$ cat src/rtl/wb_periph_pkg.sv
// wb_periph_pkg: register map, field positions and encodings shared by the Wishbone peripheral controller.
package wb_periph_pkg;

    typedef enum logic [1:0] {
        SYS_UART  = 2'b00,
        SYS_SPI   = 2'b01,
        SYS_HACK  = 2'b10,
        SYS_RISCV = 2'b11
    } sys_sel_t;

    typedef enum logic [1:0] {
        ST_IDLE,
        ST_ACK,
        ST_HOLD
    } bus_state_t;

    // word offsets, compared against adr[7:2]
    localparam logic [5:0] OFF_CTRL     = 6'h00;
    localparam logic [5:0] OFF_CMD      = 6'h01;
    localparam logic [5:0] OFF_DATA     = 6'h02;
    localparam logic [5:0] OFF_STATUS   = 6'h03;
    localparam logic [5:0] OFF_IRQ_EN   = 6'h04;
    localparam logic [5:0] OFF_IRQ_STAT = 6'h05;

    localparam int CTRL_SYS_SEL   = 0;
    localparam int CTRL_PARITYEN  = 2;
    localparam int CTRL_PARITYODD = 3;
    localparam int CTRL_CLK_RATIO = 8;

    localparam int CMD_START_TX  = 0;
    localparam int CMD_START_RX  = 1;
    localparam int CMD_START_SPI = 2;

endpackage

$ cat src/rtl/wb_periph_if.sv
// wb_periph_if: Wishbone classic bus between a master and the peripheral controller.
interface wb_periph_if;
    logic        wbs_cyc_i;
    logic        wbs_stb_i;
    logic        wbs_we_i;
    logic [3:0]  wbs_sel_i;
    logic [31:0] wbs_adr_i;
    logic [31:0] wbs_dat_i;
    logic        wbs_ack_o;
    logic [31:0] wbs_dat_o;

    modport master (
        output wbs_cyc_i, wbs_stb_i, wbs_we_i, wbs_sel_i, wbs_adr_i, wbs_dat_i,
        input  wbs_ack_o, wbs_dat_o
    );

    modport slave (
        input  wbs_cyc_i, wbs_stb_i, wbs_we_i, wbs_sel_i, wbs_adr_i, wbs_dat_i,
        output wbs_ack_o, wbs_dat_o
    );
endinterface

$ cat src/rtl/wb_periph_irq.sv
// wb_periph_irq: status rising-edge capture into write-1-to-clear IRQ_STAT, IRQ_EN mask and registered irq.
module wb_periph_irq #(
    parameter int STATUS_W = 8
) (
    input  logic                clock,
    input  logic                reset_n,
    input  logic [STATUS_W-1:0] status_i,
    input  logic                en_we,
    input  logic                clr_we,
    input  logic [STATUS_W-1:0] wdata,
    output logic [STATUS_W-1:0] irq_en,
    output logic [STATUS_W-1:0] irq_stat,
    output logic                irq_o
);
    logic [STATUS_W-1:0] prev;
    logic [STATUS_W-1:0] rise;
    logic                primed;

    // the first clock after reset only loads prev, so levels already high are not edges
    assign rise = status_i & ~prev & {STATUS_W{primed}};

    always_ff @(posedge clock or negedge reset_n) begin
        if (!reset_n) begin
            prev     <= '0;
            primed   <= 1'b0;
            irq_en   <= '0;
            irq_stat <= '0;
            irq_o    <= 1'b0;
        end else begin
            prev     <= status_i;
            primed   <= 1'b1;
            irq_en   <= en_we ? wdata : irq_en;
            irq_stat <= (irq_stat & ~(clr_we ? wdata : '0)) | rise;
            irq_o    <= |(irq_stat & irq_en);
        end
    end
endmodule

$ cat src/rtl/wb_periph_ctrl.sv
// wb_periph_ctrl: Wishbone register block for UART/SPI control, FIFO access and status.
// Define WB_PERIPH_IRQ_EN to build IRQ_EN/IRQ_STAT and the interrupt output.
module wb_periph_ctrl
    import wb_periph_pkg::*;
#(
    parameter logic [31:0] BASE_ADDR = 32'h3000_0000,
    parameter int          STATUS_W  = 8
) (
    input  logic                clock,
    input  logic                reset_n,
    wb_periph_if.slave          wbs,
    output logic [1:0]          sys_sel_o,
    output logic [7:0]          clk_ratio_o,
    output logic                parityen_o,
    output logic                parityodd_o,
    output logic                start_tx_o,
    output logic                start_rx_o,
    output logic                start_spi_o,
    output logic                fifo_wren_o,
    output logic                fifo_rden_o,
    output logic [31:0]         wdata_o,
    input  logic [31:0]         rdata_i,
    input  logic [STATUS_W-1:0] status_i,
    output logic                irq_o
);
    bus_state_t  state, state_nxt;
    logic        strobe, req, hit, acc_wr, acc_rd;
    logic [5:0]  off;
    logic [31:0] ctrl_word, rd_data;
    logic        unused_bits;

    assign strobe      = wbs.wbs_cyc_i & wbs.wbs_stb_i;
    assign req         = strobe && wbs.wbs_adr_i[31:8] == BASE_ADDR[31:8];
    assign off         = wbs.wbs_adr_i[7:2];
    assign acc_wr      = hit & wbs.wbs_we_i;
    assign acc_rd      = hit & ~wbs.wbs_we_i;
    assign unused_bits = ^{wbs.wbs_adr_i[1:0], wbs.wbs_sel_i[3:2]};

    always_ff @(posedge clock or negedge reset_n) begin
        if (!reset_n) state <= ST_IDLE;
        else state <= state_nxt;
    end

    // a served strobe must be released before another access is accepted
    always_comb begin
        state_nxt = (state == ST_IDLE) ? (req ? ST_ACK : ST_IDLE) : (strobe ? ST_HOLD : ST_IDLE);
    end

    always_comb begin
        hit           = req && state == ST_IDLE;
        wbs.wbs_ack_o = state == ST_ACK;
    end

    always_comb begin
        ctrl_word                           = '0;
        ctrl_word[CTRL_SYS_SEL +: 2]        = sys_sel_o;
        ctrl_word[CTRL_PARITYEN]            = parityen_o;
        ctrl_word[CTRL_PARITYODD]           = parityodd_o;
        ctrl_word[CTRL_CLK_RATIO +: 8]      = clk_ratio_o;
    end

`ifdef WB_PERIPH_IRQ_EN
    logic [STATUS_W-1:0] irq_en, irq_stat;

    wb_periph_irq #(.STATUS_W(STATUS_W)) u_irq (
        .clock    (clock),
        .reset_n  (reset_n),
        .status_i (status_i),
        .en_we    (acc_wr && off == OFF_IRQ_EN),
        .clr_we   (acc_wr && off == OFF_IRQ_STAT),
        .wdata    (wbs.wbs_dat_i[STATUS_W-1:0]),
        .irq_en   (irq_en),
        .irq_stat (irq_stat),
        .irq_o    (irq_o)
    );

    always_comb begin
        rd_data = (off == OFF_CTRL)     ? ctrl_word :
                  (off == OFF_DATA)     ? rdata_i :
                  (off == OFF_STATUS)   ? 32'(status_i) :
                  (off == OFF_IRQ_EN)   ? 32'(irq_en) :
                  (off == OFF_IRQ_STAT) ? 32'(irq_stat) : '0;
    end
`else
    assign irq_o = 1'b0;

    always_comb begin
        rd_data = (off == OFF_CTRL)   ? ctrl_word :
                  (off == OFF_DATA)   ? rdata_i :
                  (off == OFF_STATUS) ? 32'(status_i) : '0;
    end
`endif

    always_ff @(posedge clock or negedge reset_n) begin
        if (!reset_n) begin
            wbs.wbs_dat_o <= '0;
            sys_sel_o     <= SYS_UART;
            clk_ratio_o   <= '0;
            parityen_o    <= 1'b0;
            parityodd_o   <= 1'b0;
            start_tx_o    <= 1'b0;
            start_rx_o    <= 1'b0;
            start_spi_o   <= 1'b0;
            fifo_wren_o   <= 1'b0;
            fifo_rden_o   <= 1'b0;
            wdata_o       <= '0;
        end else begin
            wbs.wbs_dat_o <= hit ? (wbs.wbs_we_i ? '0 : rd_data) : wbs.wbs_dat_o;
            start_tx_o    <= acc_wr && off == OFF_CMD && wbs.wbs_dat_i[CMD_START_TX];
            start_rx_o    <= acc_wr && off == OFF_CMD && wbs.wbs_dat_i[CMD_START_RX];
            start_spi_o   <= acc_wr && off == OFF_CMD && wbs.wbs_dat_i[CMD_START_SPI];
            fifo_wren_o   <= acc_wr && off == OFF_DATA;
            fifo_rden_o   <= acc_rd && off == OFF_DATA;
            wdata_o       <= (acc_wr && off == OFF_DATA) ? wbs.wbs_dat_i : wdata_o;
            if (acc_wr && off == OFF_CTRL && wbs.wbs_sel_i[0]) begin
                sys_sel_o   <= wbs.wbs_dat_i[CTRL_SYS_SEL +: 2];
                parityen_o  <= wbs.wbs_dat_i[CTRL_PARITYEN];
                parityodd_o <= wbs.wbs_dat_i[CTRL_PARITYODD];
            end
            if (acc_wr && off == OFF_CTRL && wbs.wbs_sel_i[1]) clk_ratio_o <= wbs.wbs_dat_i[CTRL_CLK_RATIO +: 8];
        end
    end
endmodule

$ cat src/flat_wrapper.sv
// flat-port wrapper written by rule: the top's interface ports become plain ports
module wb_periph_ctrl_flat import wb_periph_pkg::*;
#(
    parameter logic [31:0] BASE_ADDR = 32'h3000_0000,
    parameter int          STATUS_W  = 8
)
  (clock, reset_n, sys_sel_o, clk_ratio_o, parityen_o, parityodd_o, start_tx_o, start_rx_o, start_spi_o, fifo_wren_o, fifo_rden_o, wdata_o, rdata_i, status_i, irq_o, wbs_wbs_cyc_i, wbs_wbs_stb_i, wbs_wbs_we_i, wbs_wbs_sel_i, wbs_wbs_adr_i, wbs_wbs_dat_i, wbs_wbs_ack_o, wbs_wbs_dat_o);
  wb_periph_if wbs_i ();
  input  logic clock;
  input  logic reset_n;
  output logic [1:0] sys_sel_o;
  output logic [7:0] clk_ratio_o;
  output logic parityen_o;
  output logic parityodd_o;
  output logic start_tx_o;
  output logic start_rx_o;
  output logic start_spi_o;
  output logic fifo_wren_o;
  output logic fifo_rden_o;
  output logic [31:0] wdata_o;
  input  logic [31:0] rdata_i;
  input  logic [STATUS_W-1:0] status_i;
  output logic irq_o;
  input wire logic [$bits(wbs_i.wbs_cyc_i)-1:0] wbs_wbs_cyc_i;
  input wire logic [$bits(wbs_i.wbs_stb_i)-1:0] wbs_wbs_stb_i;
  input wire logic [$bits(wbs_i.wbs_we_i)-1:0] wbs_wbs_we_i;
  input wire logic [$bits(wbs_i.wbs_sel_i)-1:0] wbs_wbs_sel_i;
  input wire logic [$bits(wbs_i.wbs_adr_i)-1:0] wbs_wbs_adr_i;
  input wire logic [$bits(wbs_i.wbs_dat_i)-1:0] wbs_wbs_dat_i;
  output wire logic [$bits(wbs_i.wbs_ack_o)-1:0] wbs_wbs_ack_o;
  output wire logic [$bits(wbs_i.wbs_dat_o)-1:0] wbs_wbs_dat_o;
  assign wbs_i.wbs_cyc_i = wbs_wbs_cyc_i;
  assign wbs_i.wbs_stb_i = wbs_wbs_stb_i;
  assign wbs_i.wbs_we_i = wbs_wbs_we_i;
  assign wbs_i.wbs_sel_i = wbs_wbs_sel_i;
  assign wbs_i.wbs_adr_i = wbs_wbs_adr_i;
  assign wbs_i.wbs_dat_i = wbs_wbs_dat_i;
  assign wbs_wbs_ack_o = wbs_i.wbs_ack_o;
  assign wbs_wbs_dat_o = wbs_i.wbs_dat_o;
  wb_periph_ctrl #(.BASE_ADDR(BASE_ADDR), .STATUS_W(STATUS_W)) u_core (.clock(clock), .reset_n(reset_n), .wbs(wbs_i), .sys_sel_o(sys_sel_o), .clk_ratio_o(clk_ratio_o), .parityen_o(parityen_o), .parityodd_o(parityodd_o), .start_tx_o(start_tx_o), .start_rx_o(start_rx_o), .start_spi_o(start_spi_o), .fifo_wren_o(fifo_wren_o), .fifo_rden_o(fifo_rden_o), .wdata_o(wdata_o), .rdata_i(rdata_i), .status_i(status_i), .irq_o(irq_o));
endmodule
$ cat config.mk
export PLATFORM = ihp-sg13g2
export DESIGN_NAME = wb_periph_ctrl_flat
export DESIGN_NICKNAME = d
export VERILOG_FILES = /design/src/rtl/wb_periph_pkg.sv /design/src/rtl/wb_periph_if.sv /design/src/rtl/wb_periph_irq.sv /design/src/rtl/wb_periph_ctrl.sv /design/src/flat_wrapper.sv
export SDC_FILE = /design/constraint.sdc
export NUM_CORES = 1
export LEC_CHECK = 0
export BUFFER_PORTS_ARGS = -buffer_cell sg13g2_buf_2
export CORE_MARGIN = 25
export CORE_UTILIZATION = 48
export CTS_BUF_LIST = sg13g2_buf_2
export DETAILED_ROUTE_END_ITERATION = 7
export GPL_ROUTABILITY_DRIVEN = 0
export HOLD_SLACK_MARGIN = 0.15
export PLACE_DENSITY = 0.83
export SLEW_MARGIN = 30
export SYNTH_ARGS = -nofsm -noshare
export SYNTH_HDL_FRONTEND = slang
export SYNTH_HIERARCHICAL = 1
export SYNTH_SLANG_ARGS = --single-unit
$ cat constraint.sdc
create_clock -name clock -period 2.1 [get_ports clock]
set_input_delay 0.42 -clock clock [delete_from_list [all_inputs] [get_ports clock]]
set_output_delay 0.42 -clock clock [all_outputs]
set_load 0.02 [all_outputs]
== Word level (Yosys, flattened, before mapping) ==
Cells that the tools add are included.

* Memories: 0
* Latch bits: 0
* Bits in registers: 83
* Bits of input ports: 113
* Memory bits (read-only): 0
* Output and inout bits: 83
* RAM bits: 0
* Word-level logic and storage cells: 41

* Divide/modulo/power cells: 0
* Shifts and indexed selects: 0
* Multiply operators: 0
* Multiplexer cells: 7
* Magnitude comparators: 0
* Add/subtract/negate cells: 0
* Bitwise logic cells: 4
* Eq/ne operators: 5
* Reduce and logical (&&, ||, !) cells: 13

{| class="wikitable"
|+ Operators with widths
! kind !! count
|-
| $mux 32 || 3
|-
| $eq 24x22->1 const B || 1
|-
| $eq 6x2->1 const B || 2
|-
| $logic_and 1x1->1 || 11
|-
| $mux 8 || 1
|-
| $eq 6x1->1 const B || 1
|-
| $logic_not 6->1 || 1
|-
| $mux 2 || 2
|-
| $and 1x1->1 || 3
|-
| $eq 2x1->1 const B || 1
|-
| $logic_not 2->1 || 1
|-
| $mux 1 || 1
|-
| $not 1->1 || 1
|}

== Depth between registers and ports, before layout ==
Gate-level depths: netlist of the first run.

* Depth in word-level cells: 6
* Mapped depth: 7

== Worst setup path after synthesis of the first run ==
No wires, ideal clock.

* Path type: in2reg
* From: input port wbs_wbs_adr_i[12]
* To: register u_core.wdata_o[0]
* Arrival: 1.532 ns
* Buffers on the path: 1
* Setup time: 0.122 ns
* Data required time: 1.978 ns
* Setup slack: 0.446 ns
* Stages: 5
* Cells stage by stage: nor4_2 -> nand4_1 -> nor4_2 -> buf_8 -> mux2_1

* Word-level cells in the longest chain between the ends: 5

{| class="wikitable"
|+ RTL lines
! item !! RTL line !! source
|-
| start: declaration || flat_wrapper.sv:28 || <nowiki>input wire logic [$bits(wbs_i.wbs_adr_i)-1:0] wbs_wbs_adr_i;</nowiki>
|-
| $eq 24x22->1 || wb_periph_ctrl.sv:33 || <nowiki>assign req = strobe && wbs.wbs_adr_i[31:8] == BASE_ADDR[31:8];</nowiki>
|-
| $logic_and 1x1->1 || wb_periph_ctrl.sv:33 ||
|-
| $logic_and 1x1->1 || wb_periph_ctrl.sv:50 || <nowiki>hit = req && state == ST_IDLE;</nowiki>
|-
| $and 1x1->1 || wb_periph_ctrl.sv:35 || <nowiki>assign acc_wr = hit & wbs.wbs_we_i;</nowiki>
|-
| $logic_and 1x1->1 || wb_periph_ctrl.sv:114 || <nowiki>wdata_o <= (acc_wr && off == OFF_DATA) ? wbs.wbs_dat_i : wdata_o;</nowiki>
|-
| end signal: assignment || wb_periph_ctrl.sv:114 ||
|-
| end: declaration || wb_periph_ctrl.sv:21 || <nowiki>output logic [31:0] wdata_o,</nowiki>
|}

Every way passes these cells.
A chain may end at the register's enable or synchronous reset.

== Final worst setup path of the first run ==
* From: input port wbs_wbs_adr_i[12]
* To: register u_core.wdata_o[8]

Same word-level chain as after synthesis.

==> results of run 1 <==
==> cells in the mapped netlist, types with 4 or more instances <==
cell,instances
nor4_1,4
mux2_1,77
nor2_1,16
nor2b_1,4
dfrbpq_1,83
and2_1,30
nand4_1,7
nand2_1,6
a21oi_1,14
buf_1,8
nor4_2,4
buf_2,5
nand3_1,5
and4_1,4
==> cell type report <==
type	instances	area [sq um]
multi-input combinational	177	2390
tie	1	7.258
inverter	3	16.33
clock inverter	13	70.76
clock buffer	17	154.2
sequential	83	4066
fill	677	4576
timing repair buffer	227	2001
==> metrics by stage <==
| step | instances | cell area [sq um] | setup WS, ns | power, mW | hold WS (ns) |
|---|---|---|---|---|---|
| finish | 521 | 8705 | 0.5154 | 2.762 | 0.2391 |
| global route | 521 | 8705 | 0.3915 | 2.841 | 0.1799 |
| CTS | 521 | 8705 | 0.4834 | 2.775 | 0.2146 |
| detailed placement | 491 | 8481 | 0.1315 | 2.288 | 0.3085 |
| global placement | 491 | 8481 | 0.1790 | 2.283 | 0.3075 |
| floorplan | 280 | 6653 | 0.4464 | 2.187 | 0.2979 |
==> where the power goes <==
part	switching (mW)	total, mW	internal, mW
registers	0.00000000299	2.11	2.11
clock network	0.340	0.516	0.176
logic	0.0621	0.131	0.0686
==> kinds of logic after synthesis <==
family	Yosys count	share of synthesized area (%)
flip-flops	83	61.11
AND/OR/NAND/NOR	81	11.84
AO/OA/AOI/OAI	16	2.182
multiplexers	80	21.90
buffers and inverters	19	2.863
other	1	0.1091
==> sequential cells by signal, summed over array words and instances (netlist names) <==
register and flops:
u_core/wbs.wbs_dat_o 32, u_core/wdata_o 32, u_core/clk_ratio_o 8, u_core/state 2
u_core/sys_sel_o 2, u_core/fifo_rden_o 1, u_core/fifo_wren_o 1, u_core/parityen_o 1
u_core/parityodd_o 1, u_core/start_rx_o 1, u_core/start_spi_o 1, u_core/start_tx_o 1
==> worst paths after layout <==
check / end / slack [ns] / cells past startpoint
min in group asynchronous: u_core/wdata_o[27] / 0.32 / 1
max: u_core/wdata_o[8] / 0.52 / 7
min: u_core/state[1] / 0.24 / 3
max in group asynchronous: u_core/wdata_o[19] / 1.24 / 3
max reg2reg: u_core/wdata_o[8] / 0.52 / 6
min reg2reg: u_core/wdata_o[18] / 0.32 / 1
==> layer usage <==
metal   global-route usage (%)  share of wire [%]  up-vias
Metal5                       0                  0        -
Metal4                       0                2.8        0
Metal3                   12.48                 41       56
Metal2                   21.21                 56     1294
Metal1                       -                  -     1521
==> critical path, cell delays in order <==
cell and delay (ns):
buf_2 0.06, nor4_2 0.14, nand4_1 0.30, nor4_2 0.26
buf_2 0.20, buf_1 0.22, mux2_1 0.20
==> cells in the final DEF (no fill, tap or decap), drive strengths merged, types with 2 or more instances in the layout <==
cell,count
a21oi,14
and2,30
and4,4
buf,244
dfrbpq,83
inv,16
mux2,80
nand2,6
nand3,5
nand4,7
nor2,16
nor2b,4
nor4,8
o21ai,2
==> results_dict.tcl, run 1 <==
set metrics [dict create \
    n_antenna_cell 0 \
    ys_seq_area_share_pct 61.11 \
    syn_avg_cell_area_sq_um 23.76 \
    syn_nets 393 \
    setup_violations 0 \
    hp-class "in2reg" \
    maxCapViolCount 0 \
    wl_um 17310 \
    grt_pass1_wl_um 24720 \
    worst_pin_slew_ns 0.5126 \
    clockBufferDepth 2 \
    fmax_mhz 631.1 \
    synth-seq-cells 83 \
    drt_iter0_markers 142 \
    start_kind "primary input" \
    post-route-min-period_ns 1.585 \
    vias 2871 \
    holdCritStartpoint "wbs_wbs_cyc_i" \
    syn-cell-area_sq_um 6653 \
    hold_viol_final 0 \
    nets 623 \
    numCtsBuffers 17 \
    yosys.area.top_type "dfrbpq_1" \
    end_kind "flop" \
    core_area_sq_um 13280 \
    drive_gt1_share_pct 41.46 \
    p_leak_nw 333.4 \
    track_usage_pct 8.180 \
    critPathLaunch "wbs_wbs_adr_i[12]" \
    placementRows 30 \
    ys_warn_count 4 \
    finalMaxSlewViolations 0 \
    taps 0 \
    finalCritPeriodShare_pct 75.46 \
    synth_cell_types 20 \
    port_buffers 190 \
    cts_setup_buffers 0 \
    drc 0 \
    clock_latency_ns 0.33 \
    drtAntennaViolNets 0 \
    overflow 0 \
    slew_headroom_pct 79.55 \
    clock_skew_ns 0.007178 \
    irDropWorstVdd_v 0.002905 \
    wl_metal3_um 7173 \
    io_pins 196 \
    violations "fanout limit" \
    synth_cells 280 \
    clock-sinks 83 \
    die_area_sq_um 28140 \
    crit_fanout 8 \
    r2r_start "u_core/state[1]" \
    p_per_area_nw_per_um2 317.3 \
    synthTopCellsByArea "dfrbpq_1 (61%), mux2_1 (21%), and2_1 (4.1%), a21oi_1 (1.9%), nor2_1 (1.7%)" \
    clkSlewWorstSetupHoldPaths_ns 0.07 \
    run_status "complete, but fails checks" \
    cts_tree "done" \
    rsz0062_at_grt "no" \
    cts_hold_buffers 0 \
    firstDrtPassIters 4 \
    die_x_um 167.7 \
    drv_fanout 1 \
    via_per_inst 5.511 \
    wl_metal4_um 486 \
    synth_flop_cell "dfrbpq_1" \
    wire_per_inst_um 33.23 \
    hpwl_um 14740 \
    grt_pass1_vias 3108 \
    antenna_found_initial 0 \
    post_cts_resized 0 \
    grt_max_degree 17 \
    wl_metal2_um 9652 \
    root_buffer "buf_2" \
    synth_top_area_share_pct 61.11 \
    start_util_pct 50.10 \
    crit_type "in2reg" \
    areaGrowthSynthToFinish_pct 30.84 \
    final.setup.tns_ns 0 \
    htreeDepth 4 \
    crit_arrival_ns 1.80 \
    crit_required_ns 2.32 \
    die_h_um 167.7 \
    utilization_pct 65.55 \
]
(Power assumes the default switching activity.)
==> run 2: changes to the inputs <==
- clock period: 2.1 -> 1.5 ns (I/O delays scaled with it)
==> run 2 against run 1 <==
Net effect: the flow still finishes with violations (fanout limit); die area is the same; critical path depth grew 1; routed wire length grew 7.1%; combinational power grew 95%; first-iteration DRC count grew 32%; clock skew grew 0.0055 ns; worst setup slack lost 0.40 ns; via count grew 9.7%; final area grew 11%; final cell count grew 11%; register-to-register slack lost 0.33 ns; largest cell class unchanged; highest routed layer unchanged.
==> results_dict.tcl, run 2 (synthesis results as in run 1) <==
set metrics [dict create \
    p_per_area_nw_per_um2 407.6 \
    dp_cells 506 \
    switching_share_pct 14.52 \
    start_kind "primary input" \
    p_seq_share_pct 75.2 \
    numCtsBuffers 17 \
    overflow 0 \
    post_cts_resized 0 \
    start_util_pct 50.10 \
    final_cell_mix "buf_2 (214), dfrbpq_1 (83), mux2_1 (77)" \
    drt_iter0_markers 188 \
    grt_pass1_vias 3231 \
    fmax_mhz 720.5 \
    drc 0 \
    cts_hold_buffers 27 \
    maxCapViolCount 0 \
    crit_type "in2reg" \
    crit_arrival_ns 1.62 \
    n_antenna_cell 0 \
    rrSetupSlack_ns 0.19 \
    firstDrtPassIters 6 \
    r2r_start "u_core/state[1]" \
    drtAntennaViolNets 0 \
    via_per_inst 5.459 \
    io_pins 196 \
    regArea_sq_um 4066 \
    post-route-min-period_ns 1.388 \
    hpwl_um 14960 \
    fill_cells 578 \
    switchingPower_mw 0.5715 \
    crit_fanout 8 \
    die_x_um 167.7 \
    critPathLaunch "wbs_wbs_cyc_i" \
    drive_gt1_share_pct 40.55 \
    ff2ff_path_depth 7 \
    cts_tree "done" \
    cts_setup_buffers 0 \
    hold_slack_ns 0.2209 \
    crit_required_ns 1.73 \
    areaGrowthSynthToFinish_pct 45.16 \
    worst_pin_slew_ns 0.2349 \
    clkPwrFrac_pct 18.3 \
    antenna_found_initial 0 \
    grt_max_degree 17 \
    final_cells 577 \
    p_leak_nw 304.8 \
    setup_violations 0 \
    finalCritPeriodShare_pct 92.53 \
    multi_input_area_sq_um 2390 \
    core_area_sq_um 13280 \
    taps 0 \
    p_comb_share_pct 6.5 \
    rsz0062_at_grt "no" \
    grt_pass1_wl_um 25940 \
    hp-class "in2reg" \
    holdPathStages 3 \
    die_h_um 167.7 \
    slew_headroom_pct 90.63 \
    vias 3150 \
    p_int_mw 3.365 \
    run_status "complete, but fails checks" \
    nets 679 \
    htreeDepth 4 \
    hold_viol_final 0 \
    end_kind "flop" \
    power_mw 3.937 \
    fin_ws_ns 0.1121 \
    placementRows 30 \
    place_ws_ns -0.07912 \
    die_area_sq_um 28140 \
    root_buffer "buf_2" \
    drv_fanout 1 \
    irDropWorstVdd_v 0.007661 \
    clock_latency_ns 0.34 \
    clock-sinks 83 \
    finalMaxSlewViolations 0 \
    wire_per_inst_um 32.15 \
    holdCritStartpoint "rdata_i[21]" \
    final.setup.tns_ns 0 \
    port_buffers 190 \
    clock_skew_ns 0.01271 \
    clockBufferDepth 2 \
    track_usage_pct 8.579 \
    wl_um 18550 \
    reg_top3 "u_core/wbs.wbs_dat_o: 32 flops, u_core/wdata_o: 32 flops, u_core/clk_ratio_o: 8 flops" \
    clkSlewWorstSetupHoldPaths_ns 0.07 \
    violations "fanout limit" \
    final_common_cell "buf_2" \
]
run 2: layout make-up:
cell class,instances,area share (%)
inverter,3,0.1879
tie,1,0.07515
clock inverter,13,0.7327
timing repair buffer,283,30.57
multi-input combinational,177,24.74
sequential,83,42.10
clock buffer,17,1.597
run 2: worst paths after layout:
kind	end
max	u_core/wbs.wbs_dat_o[26]
max reg2reg	u_core/wbs.wbs_dat_o[26]
min in group asynchronous	u_core/wbs.wbs_dat_o[28]
max in group asynchronous	u_core/start_tx_o
min reg2reg	u_core/wbs.wbs_dat_o[10]
min	u_core/wbs.wbs_dat_o[21]
run 2: routing by layer:
metal   wire (um)  vias to the layer above  GRT usage, %
Metal1          -                     1634             -
Metal2      10460                     1441         23.46
Metal3       7434                       75         12.15
Metal4        656                        0             0
Metal5          0                        -             0
run 2: stage by stage:
stage          utilization (%)  cell area (sq um)
2_1_floorplan                -               6672
3_3_place_gp             65.98               8764
3_5_place_dp             65.98               8764
4_1_cts                  71.00               9429
5_1_grt                  72.72               9658
6_report                 72.72               9658
run 2: critical path: stages:
cell and delay (ns):
dlygate4sd3_1 0.35, buf_2 0.08, nand4_1 0.09, buf_2 0.13
nor3_1 0.19, buf_4 0.19, buf_1 0.11, mux2_1 0.17
run 2: power groups by stage:
stage / Sequential [mW] / Combinational, mW / Clock (mW)
finish: 2.96 / 0.256 / 0.719
global route: 2.95 / 0.276 / 0.836
CTS: 2.96 / 0.230 / 0.734
detailed placement: 3.02 / 0.187 / 0
global placement: 3.02 / 0.178 / 0
floorplan: 3.02 / 0.0413 / 0
